--- src/rtl/mem_1r1w_masked_48x64_ctrl.sv ---
// Controller for a 48x64 1R1W byte-masked memory: zero-fill sweep after reset,
// round-robin arbitration of two masked writers, and a 1-cycle read port.
module mem_1r1w_masked_48x64_ctrl #(
  parameter int DEPTH     = 48,
  parameter int WIDTH     = 64,
  parameter int MASK_GRAN = 8,
  parameter int AW        = $clog2(DEPTH),
  parameter int MW        = WIDTH / MASK_GRAN
) (
  input  logic             clock,
  input  logic             reset,
  output logic             init_done,
  input  logic             wr0_valid,
  output logic             wr0_ready,
  input  logic [AW-1:0]    wr0_addr,
  input  logic [WIDTH-1:0] wr0_data,
  input  logic [MW-1:0]    wr0_mask,
  input  logic             wr1_valid,
  output logic             wr1_ready,
  input  logic [AW-1:0]    wr1_addr,
  input  logic [WIDTH-1:0] wr1_data,
  input  logic [MW-1:0]    wr1_mask,
  input  logic             rd_valid,
  output logic             rd_ready,
  input  logic [AW-1:0]    rd_addr,
  output logic             rd_resp_valid,
  output logic [WIDTH-1:0] rd_resp_data,
  output logic [AW-1:0]    W0_addr,
  output logic             W0_en,
  output logic [WIDTH-1:0] W0_data,
  output logic [MW-1:0]    W0_mask,
  output logic [AW-1:0]    R0_addr,
  output logic             R0_en,
  input  logic [WIDTH-1:0] R0_data
);

  typedef enum logic {INIT, RUN} state_t;

  state_t        state_q, state_d;
  logic [AW-1:0] init_ptr;
  logic          rr_last;
  logic          rd_accept;

  localparam logic [AW-1:0] LAST_ADDR = AW'(DEPTH - 1);

  always_ff @(posedge clock) begin
    if (reset) begin
      state_q       <= INIT;
      init_ptr      <= '0;
      rr_last       <= 1'b1;
      rd_resp_valid <= 1'b0;
    end else begin
      state_q       <= state_d;
      rd_resp_valid <= rd_accept;
      if (state_q == INIT && init_ptr != LAST_ADDR) init_ptr <= init_ptr + 1'b1;
      if (wr0_ready)      rr_last <= 1'b0;
      else if (wr1_ready) rr_last <= 1'b1;
    end
  end

  always_comb begin
    state_d = state_q;
    if (state_q == INIT && init_ptr == LAST_ADDR) state_d = RUN;
  end

  // All strobes are forced low while reset is held so nothing reaches the memory.
  always_comb begin
    wr0_ready = 1'b0;
    wr1_ready = 1'b0;
    rd_ready  = 1'b0;
    rd_accept = 1'b0;
    W0_en     = 1'b0;
    W0_addr   = '0;
    W0_data   = '0;
    W0_mask   = '0;
    R0_en     = 1'b0;
    R0_addr   = '0;
    if (!reset) begin
      if (state_q == INIT) begin
        W0_en   = 1'b1;
        W0_addr = init_ptr;
        W0_mask = '1;
      end else begin
        wr0_ready = wr0_valid & (~wr1_valid | rr_last);
        wr1_ready = wr1_valid & (~wr0_valid | ~rr_last);
        if (wr0_ready) begin
          W0_en = 1'b1; W0_addr = wr0_addr; W0_data = wr0_data; W0_mask = wr0_mask;
        end else if (wr1_ready) begin
          W0_en = 1'b1; W0_addr = wr1_addr; W0_data = wr1_data; W0_mask = wr1_mask;
        end
        // A zero-mask write leaves the entry untouched, so it cannot make the read ambiguous.
        rd_ready  = ~(W0_en && W0_addr == rd_addr && W0_mask != '0);
        rd_accept = rd_valid & rd_ready;
        R0_en     = rd_accept;
        R0_addr   = rd_accept ? rd_addr : '0;
      end
    end
  end

  assign init_done    = (state_q == RUN);
  assign rd_resp_data = R0_data;

endmodule

--- config.mk ---
export PLATFORM = asap7
export DESIGN_NAME = mem_1r1w_masked_48x64_ctrl
export DESIGN_NICKNAME = d
export VERILOG_FILES = /design/src/rtl/mem_1r1w_masked_48x64_ctrl.sv
export SDC_FILE = /design/constraint.sdc
export NUM_CORES = 1
export LEC_CHECK = 0
export ABC_CLOCK_PERIOD_IN_PS = 690
export BUFFER_PORTS_ARGS = -buffer_cell BUFx2_ASAP7_75t_R
export CAP_MARGIN = 5
export CELL_PAD_IN_SITES_DETAIL_PLACEMENT = 0
export CELL_PAD_IN_SITES_GLOBAL_PLACEMENT = 1
export CORE_MARGIN = 1.5
export CORE_UTILIZATION = 20
export CORNER = WC
export CTS_BUF_LIST = BUFx16f_ASAP7_75t_R
export CTS_CLUSTER_SIZE = 40
export DETAILED_ROUTE_END_ITERATION = 10
export PLACE_DENSITY_LB_ADDON = 0.25
export SYNTH_ARGS = -nofsm -noshare
export SYNTH_HDL_FRONTEND = slang
export SYNTH_SLANG_ARGS = --single-unit
--- constraint.sdc ---
# times in ps, capacitances in fF
create_clock -name clock -period 690 [get_ports clock]
set_clock_uncertainty 15 [all_clocks]
set_input_delay 69 -clock clock [delete_from_list [all_inputs] [get_ports clock]]
set_output_delay 69 -clock clock [all_outputs]
set_load 2 [all_outputs]
==> summary.md, run 1 <==
| Metric | Value |
|---|---|
| Outcome | `finished clean` |
| Die width | `16.01 um` |
| Clk root buf | `BUFx16f` |
| Pins Over Slew Limit | `0` |
| CTS Buf Count | `3` |
| Multi-input gate area | `18.34 um2` |
| Main combinational cell family by area after synthesis | `buffers and inverters` |
| Sequential share of power | `19.1%` |
| Vias in the first global route | `3593` |
| WL M4 | `291 um` |
| I/O Pins | `386` |
| Yosys Warn Count | `1` |
| Port Buffer Count | `257` |
| Dpl cell area | `43.51 um2` |
| Syn Area/Cell | `0.09622 um2` |
| Largest cells by area after synthesis | `BUFx2 35%, AO32x1 25%, DFFHQNx1 7.7%` |
| Register area | `2.624 um2` |
| Pwr/cell area | `1539 nW/um2` |
| Hold WC Path Type | `in2reg` |
| GRT Total Usage | `7.059%` |
| CP arrival | `582 ps` |
| Hold Buf Count CTS | `0` |
| Ratio of cells with drive above 1 in the final layout | `69.76%` |
| DR DRC count | `0` |
| Vias | `3941` |
| Final ANT Viol Nets | `0` |
| Distinct cell type count after synthesis | `29` |
| Antenna Cells | `0` |
| DRT iter0 DRCs | `137` |
| Final setup viols | `0` |
| Setup crit end kind | `output pin` |
| Syn-to-layout area delta | `31.43%` |
| Slowest stage delay, CP | `107 ps` |
| XOR/XNOR share of the synthesized area | `3.358%` |
| CTS tree | `done` |
| Design Area, Final | `44.51 um2` |
| Worst slew pin tran | `268.0 ps` |
| CP max stage cell | `DFFHQNx1` |
| Die area | `256.4 um2` |
| CTS-repair resized insts | `0` |
| Unrepaired setup endpoints after global routing | `false` |
| Max-Cap Viols | `0` |
| Post-Syn Instances | `352` |
| CP required | `606 ps` |
| Vias per cell | `7.205` |
| Largest net degree at the start of global routing | `74` |
| DRT Pass-1 Iters | `4` |
| Crit Path Max Fanout | `16` |
| Worst vdd ir | `0.0008160 V` |
| Post-CTS Setup Repair Bufs | `0` |
| CP Cell Sequence | `NAND2x2, AND3x2, NOR3x1, OR4x1, OR5x1, OA211x2, BUFx2` |
| Routed len/inst | `2.945 um` |
| Tcrit/Tclk final | `96.56%` |
| Static Leak | `646.6 nW` |
| Achievable Freq | `1501 MHz` |
| GP Congestion | `0.5568` |
| Compound-Gate Fraction of Synth Area | `37.93%` |
| Register clock-pin slew on the reported worst setup and hold paths | `12 ps` |
| M3 wire len | `631 um` |
| Nets@finish | `685` |
| Clock power share | `44.4%` |
| Worst Setup Path Type | `reg2out` |
| Clock sinks | `9` |
| Final hold violations | `0` |
| Leading area contributor after synthesis | `BUFx2` |
| Switching Share | `24.38%` |
| Post-synth top area share | `35.08%` |
| DP Wirelength | `1.352 mm` |
| Clock Tree Buf Depth | `2` |
| Die extent in y | `16.01 um` |
| Type of origin of the critical path | `flip-flop` |
| Yosys reg bits | `9` |
| Gate power share | `36.5%` |
| Core footprint | `164.5 um2` |
| Final min period | `666.3 ps` |
| Fin Setup TNS | `0 ps` |
| First-pass GRT wire length | `2.294 mm` |
| Later-pin clock latency in the skew report | `48 ps` |
| WL M2 | `496 um` |
| Worst Path Buf+Inv | `1` |
| Starting density of the core | `20.59%` |
| Seq/Total Area, Yosys | `7.749%` |
| P_sw | `16.70 uW` |
| Mapped Nets | `583` |
| Syn Std Cell Area | `33.87 um2` |
| Cell family with most CP delay | `simple AND/OR/NAND/NOR gates` |
| WL final | `1.611 mm` |
| Adder-Cell Fraction of Synth Area | `0%` |
| Internal Power | `51.16 uW` |
| CTS HTree Levels | `1` |
| Rel. slew slack | `16.25%` |
| Total grt overflow | `0` |
| Post-synthesis simple-gate area fraction | `12.87%` |
| # rows | `47` |
| Fillers | `818` |
[worst reg2reg max path, stage by stage (launching register included)]
cell and delay (ps):
DFFHQNx1 107, OA21x2 72, BUFx2 73, AO32x1 69, OR4x1 63, NOR2x1 48
OA211x2 60
[path summary, 6_finish.rpt]
check / from / endpoint / slack [ps] / cells past startpoint
min: reset / init_done / 36 / 2
min reg2reg: init_ptr[2] / init_ptr[2] / 95 / 2
max reg2reg: rr_last / rd_resp_valid / 162 / 6
max: rr_last / R0_en / 24 / 7
[power by group through the flow]
stage / registers, mW / clock network, mW / logic (mW)
global placement: 0.0133 / 0 / 0.0250
detailed placement: 0.0133 / 0 / 0.0250
global route: 0.0131 / 0.0310 / 0.0262
CTS: 0.0131 / 0.0305 / 0.0251
floorplan: 0.0133 / 0 / 0.0179
finish: 0.0131 / 0.0304 / 0.0250
[stage by stage]
| step | power (mW) | hold WS [ps] | setup slack (ps) | instances | util [%] |
|---|---|---|---|---|---|
| after global routing | 0.07037 | 39.77 | 2.307 | 547 | 27.07 |
| after floorplan | 0.03120 | 49.22 | 141.8 | 352 | - |
| final | 0.06850 | 36.07 | 23.73 | 547 | 27.07 |
| after detailed placement | 0.03831 | 89.40 | 43.22 | 543 | 26.45 |
| after CTS | 0.06864 | 37.00 | 22.29 | 547 | 27.07 |
| after global placement | 0.03830 | 89.64 | 51.06 | 543 | 26.45 |
[cell usage in the layout, fill, tap and decap left out]
cell	instances
OA211x2	10
OAI22x1	1
AND4x1	1
OR2x2	1
AND3x1	10
NAND2x2	1
INVx1	13
OA31x2	1
OR3x1	6
XNOR2x2	3
NOR2x1	6
OA21x2	21
XOR2x1	1
AOI21x1	1
NOR3x1	2
OR5x1	1
AND3x2	2
BUFx3	2
AO32x1	73
BUFx2	262
AND2x2	4
OR4x1	4
BUFx16f	3
DFFHQNx1	9
AO32x2	3
XOR2x2	3
NAND2x1	8
AOI22x1	1
[flip-flops by register name (all words and copies together), names as in the netlist]
signal         count
rr_last            1
rd_resp_valid      1
init_ptr           6
init_done          1
[final cells by class]
type | instances | share of cell area (%)
clock inverters | 1 | 0.09826
flip-flops and latches | 9 | 5.896
multi-input cells | 164 | 41.21
clock buffers | 3 | 2.162
inverters | 12 | 1.179
repair buffers | 264 | 43.30
well taps | 94 | 6.158
[synth_stat cells]
library cell / n
AND2x2: 4
AND3x1: 10
AND3x2: 2
AND4x1: 1
AO32x1: 73
AO32x2: 3
AOI21x1: 1
AOI22x1: 1
BUFx2: 163
BUFx3: 1
BUFx5: 1
BUFx6f: 2
DFFHQNx1: 9
INVx1: 12
NAND2x1: 8
NAND2x2: 1
NOR2x1: 6
NOR3x1: 2
OA211x2: 10
OA21x2: 21
OA31x2: 1
OAI22x1: 1
OR2x2: 1
OR3x1: 6
OR4x1: 4
OR5x1: 1
XNOR2x2: 3
XOR2x1: 1
XOR2x2: 3
[logic make-up (layout without fill, tap and decap cells)]
group,Yosys count,after routing
DFF,9,9
AOI/OAI and AO/OA,111,111
xor gates and xnor gates,7,7
and+or+nand+nor,46,46
buffers and inverters,179,280
[routing by layer]
layer  global-route usage [%]  up-vias
M6                     0.9947        2
M1                          -     1385
M2                      13.37     1921
M5                      4.036       48
M4                      4.730      194
M3                      12.25      391
M7                          0        -
Note: power is estimated with default switching activity, not from simulation.
==> inputs of run 2 (changes only) <==
CORE_ASPECT_RATIO = 0.75   (was unset)
CTS_CLUSTER_SIZE = unset   (was 40)
==> summary.md, run 2 (synthesized netlist as in run 1, its figures left out) <==
| Metric | Value |
|---|---|
| Final min period | `650.7 ps` |
| Largest net degree at the start of global routing | `74` |
| Vias in the first global route | `3587` |
| Worst Setup Path Type | `reg2out` |
| Crit Path Max Fanout | `25` |
| Nets@finish | `686` |
| Tcrit/Tclk final | `94.30%` |
| Pwr/cell area | `1528 nW/um2` |
| Cell count after placement | `530` |
| Clk root buf | `BUFx16f` |
| Outcome | `finished clean` |
| Syn-to-layout area delta | `30.65%` |
| Clock sinks | `9` |
| M2 Use GR | `13.17%` |
| Top reg by flops | `init_ptr` |
| CTS HTree Levels | `1` |
| DRT Pass-1 Iters | `4` |
| Static Leak | `649.1 nW` |
| Die area | `257.2 um2` |
| Die width | `18.03 um` |
| Vias | `3891` |
| Setup crit end kind | `output pin` |
| Flop-to-flop setup slack | `170 ps` |
| Die extent in y | `14.27 um` |
| CP Cell Sequence | `OA21x2, BUFx3, AO32x1, OR4x1, NOR2x1, OA211x2, BUFx2` |
| Vias per cell | `7.259` |
| I/O Pins | `386` |
| Max reg flops | `6` |
| GRT Total Usage | `6.522%` |
| Achievable Freq | `1537 MHz` |
| # rows | `41` |
| Rel. slew slack | `22.07%` |
| Worst vdd ir | `0.001398 V` |
| Final setup viols | `0` |
| DP Wirelength | `1.298 mm` |
| Type of origin of the critical path | `flip-flop` |
| Final hold violations | `0` |
| Most common cell after layout, fill and taps aside | `BUFx2` |
| Slowest stage delay, CP | `110 ps` |
| Starting density of the core | `20.38%` |
| GP Congestion | `0.5485` |
| Hold WC Path Type | `in2reg` |
| Fin Setup TNS | `0 ps` |
| Worst hold slack | `35.24 ps` |
| Core footprint | `166.2 um2` |
| Clock Tree Buf Depth | `2` |
| Antenna Cells | `0` |
| Most frequent cells in the layout | `262 x BUFx2, 73 x AO32x1, 21 x OA21x2` |
| Later-pin clock latency in the skew report | `48 ps` |
| Total grt overflow | `0` |
| M3 GRT Util | `11.10%` |
| Port Buffer Count | `257` |
| CTS Buf Count | `3` |
| Ratio of cells with drive above 1 in the final layout | `69.82%` |
| Grt M4 use | `3.994%` |
| DR DRC count | `0` |
| CP max stage cell | `DFFHQNx1` |
| Unrepaired setup endpoints after global routing | `false` |
| Worst slew pin tran | `249.4 ps` |
| Register clock-pin slew on the reported worst setup and hold paths | `11 ps` |
| Pins Over Slew Limit | `0` |
| First-pass GRT wire length | `2.173 mm` |
| Final ANT Viol Nets | `0` |
| Busiest grt layer | `M2` |
| Routed len/inst | `2.881 um` |
| Max-Cap Viols | `0` |
| WL final | `1.544 mm` |
| CP required | `606 ps` |
| Post-route insts no fill | `536` |
| CP arrival | `567 ps` |
| DRT iter0 DRCs | `162` |
| CTS tree | `done` |
## run 2: layout make-up
cell class                      count  area (um2)
Inverter                           12      0.5249
Tap cell                           82       2.391
Clock buffer                        3      0.9623
Fill cell                         826       121.9
Sequential cell                     9       2.624
Clock inverter                      1     0.04374
Timing Repair Buffer              265       19.36
Multi-Input combinational cell    164       18.34
## run 2: worst max-delay path: cells and delay by family, from the launching register on
family	cells	cell delay [ps]
AND/OR/NAND/NOR	2	107
AO/OA/AOI/OAI	3	199
flip-flops	1	110
buffers and inverters	2	98
## run 2: final timing paths
| check | depth (start not counted) | startpoint | endpoint |
|---|---|---|---|
| worst max-delay path | 7 | rr_last | R0_en |
| worst min-delay path | 2 | reset | init_done |
| worst max register to register | 6 | rr_last | rd_resp_valid |
| worst min register to register | 2 | init_ptr[2] | init_ptr[2] |
## run 2: power breakdown
| part | internal, mW | total (mW) | switching (mW) |
|---|---|---|---|
| Sequential | 0.0127 | 0.0131 | 0.000368 |
| Combinational | 0.0148 | 0.0247 | 0.00926 |
| Clock | 0.0236 | 0.0299 | 0.00623 |
| Total | 0.0511 | 0.0676 | 0.0159 |
## run 2: what timing repair did
action,in CTS,in global routing
setup buffers,0,2
endpoints found under the setup margin,0,1
resized for setup,0,1
hold buffers,0,0
## run 2: stage by stage
stage                     setup slack, ps  utilization (%)  area (um2)  total power, mW
final                               39.34            26.63       44.25          0.06763
after global routing                17.47            26.63       44.25          0.06965
after CTS                           10.62            26.53       44.09          0.06798
after detailed placement            63.71            25.93       43.08          0.03810
after global placement              75.47            25.93       43.08          0.03792
after floorplan                     141.8                -       33.87          0.03120
## run 2: metal layers
metal / wire [um] / up-vias
M1: - / 1387
M2: 501 / 1895
M3: 606 / 370
M4: 255 / 165
M5: 135 / 74
M6: 45 / 0
M7: 0 / -
==> inputs of run 3 (changes only) <==
ABC_CLOCK_PERIOD_IN_PS = 610   (was 690)
clock period = 610 ps   (was 690 ps; I/O delays follow)
==> summary.md, run 3 (synthesized netlist as in run 1, its figures left out) <==
| Metric | Value |
|---|---|
| Most frequent cells in the layout | `256 x BUFx2, 73 x AO32x1, 21 x OA21x2` |
| Max-Cap Viols | `0` |
| First-pass GRT wire length | `2.151 mm` |
| Worst Setup Path Type | `reg2out` |
| Ratio of cells with drive above 1 in the final layout | `70.43%` |
| CTS tree | `done` |
| CP arrival | `520 ps` |
| PnR worst setup slack | `13.55 ps` |
| Cell count after placement | `532` |
| DR DRC count | `0` |
| Clock sinks | `9` |
| Worst hold slack | `25.14 ps` |
| Tcrit/Tclk final | `97.78%` |
| DRT Pass-1 Iters | `4` |
| Unrepaired setup endpoints after global routing | `true` |
| Syn-to-layout area delta | `33.06%` |
| Pins Over Slew Limit | `0` |
| WL final | `1.535 mm` |
| M3 wire len | `590 um` |
| Fillers | `793` |
| # rows | `41` |
| Static Leak | `678.9 nW` |
| Hold path startpoint | `reset` |
| Worst R2R Start | `rr_last` |
| Die area | `257.2 um2` |
| Starting density of the core | `20.38%` |
| Antenna Cells | `0` |
| GRT Total Usage | `6.456%` |
| Outcome | `finished clean` |
| Total grt overflow | `0` |
| Worst vdd ir | `0.001596 V` |
| Setup crit end kind | `output pin` |
| Post-layout util | `27.12%` |
| CP required | `534 ps` |
| Pre-CTS WS | `29.47 ps` |
| CTS Buf Count | `3` |
| Hold WC Path Type | `in2reg` |
| Hold Buf Count CTS | `0` |
| Max reg flops | `6` |
| Vias in the first global route | `3667` |
| CP startpoint | `rr_last` |
| Crit Path Max Fanout | `7` |
| Port Buffer Count | `257` |
| WL M4 | `272 um` |
| Fin Setup TNS | `0 ps` |
| WL M2 | `505 um` |
| Pwr/cell area | `1708 nW/um2` |
| Worst slew pin tran | `246.4 ps` |
| Vias per cell | `7.328` |
| Largest net degree at the start of global routing | `74` |
| Later-pin clock latency in the skew report | `48 ps` |
| Final ANT Viol Nets | `0` |
| Routed len/inst | `2.832 um` |
| I/O Pins | `386` |
| Post-route insts no fill | `542` |
| Core footprint | `166.2 um2` |
| Final setup viols | `0` |
| Most common cell after layout, fill and taps aside | `BUFx2` |
| Vias | `3972` |
| Die extent in y | `14.27 um` |
| GP Congestion | `0.5511` |
| DP Wirelength | `1.280 mm` |
| Final min period | `596.5 ps` |
| Clock Tree Buf Depth | `2` |
| Rel. slew slack | `23.00%` |
| CTS HTree Levels | `1` |
| Nets@finish | `692` |
| Type of origin of the critical path | `flip-flop` |
| Final hold violations | `0` |
| Achievable Freq | `1677 MHz` |
| Top reg by flops | `init_ptr` |
| Die width | `18.03 um` |
| DRT iter0 DRCs | `133` |
| Register clock-pin slew on the reported worst setup and hold paths | `11 ps` |
| Clk root buf | `BUFx16f` |
-- run 3: what timing repair did --
item                                    4_1_cts  5_1_grt
setup buffers                                 5        1
pin swaps                                     2        4
gates resized for setup                       3        9
endpoints found under the setup margin        7        8
-- run 3: per-stage QoR --
| step | instance area [um2] | power [mW] |
|---|---|---|
| final | 45.07 | 0.07696 |
| after global routing | 45.07 | 0.07972 |
| after CTS | 44.78 | 0.07738 |
| after detailed placement | 43.27 | 0.04297 |
| after global placement | 43.27 | 0.04291 |
| after floorplan | 33.87 | 0.03522 |
-- run 3: critical path: stages (launching register included) --
cell and delay (ps):
DFFHQNx1 101, BUFx3 44, OA211x2 55, OA21x2 39, OR3x1 41, OR5x1 78, BUFx3 41, OA21x2 40
BUFx3 30
-- run 3: area by class of cell --
| type | count | area, um2 | share of cell area (%) |
|---|---|---|---|
| repair buffers | 271 | 20.12 | 44.65 |
| multi-input cells | 164 | 18.40 | 40.83 |
| flip-flops and latches | 9 | 2.624 | 5.823 |
| well taps | 82 | 2.391 | 5.306 |
| clock buffers | 3 | 0.9623 | 2.135 |
| inverters | 12 | 0.5249 | 1.165 |
| clock inverters | 1 | 0.04374 | 0.09706 |
-- run 3: power breakdown --
group	internal, mW	switching (mW)
logic	0.0171	0.0107
clock network	0.0267	0.00701
registers	0.0144	0.000421
-- run 3: final timing paths --
check / slack (ps) / cells past startpoint / endpoint
min: 25 / 2 / init_done
max: 14 / 8 / R0_addr[5]
max reg2reg: 158 / 6 / rd_resp_valid
min reg2reg: 97 / 2 / init_ptr[2]
-- run 3: metal layers --
layer	GRT usage (%)	vias to the layer above	share of wire, %
M1	-	1400	-
M2	13.36	1904	33
M6	2.053	0	2.9
M7	0	-	0
M5	2.439	74	7.9
M4	4.039	173	18
M3	10.96	421	38
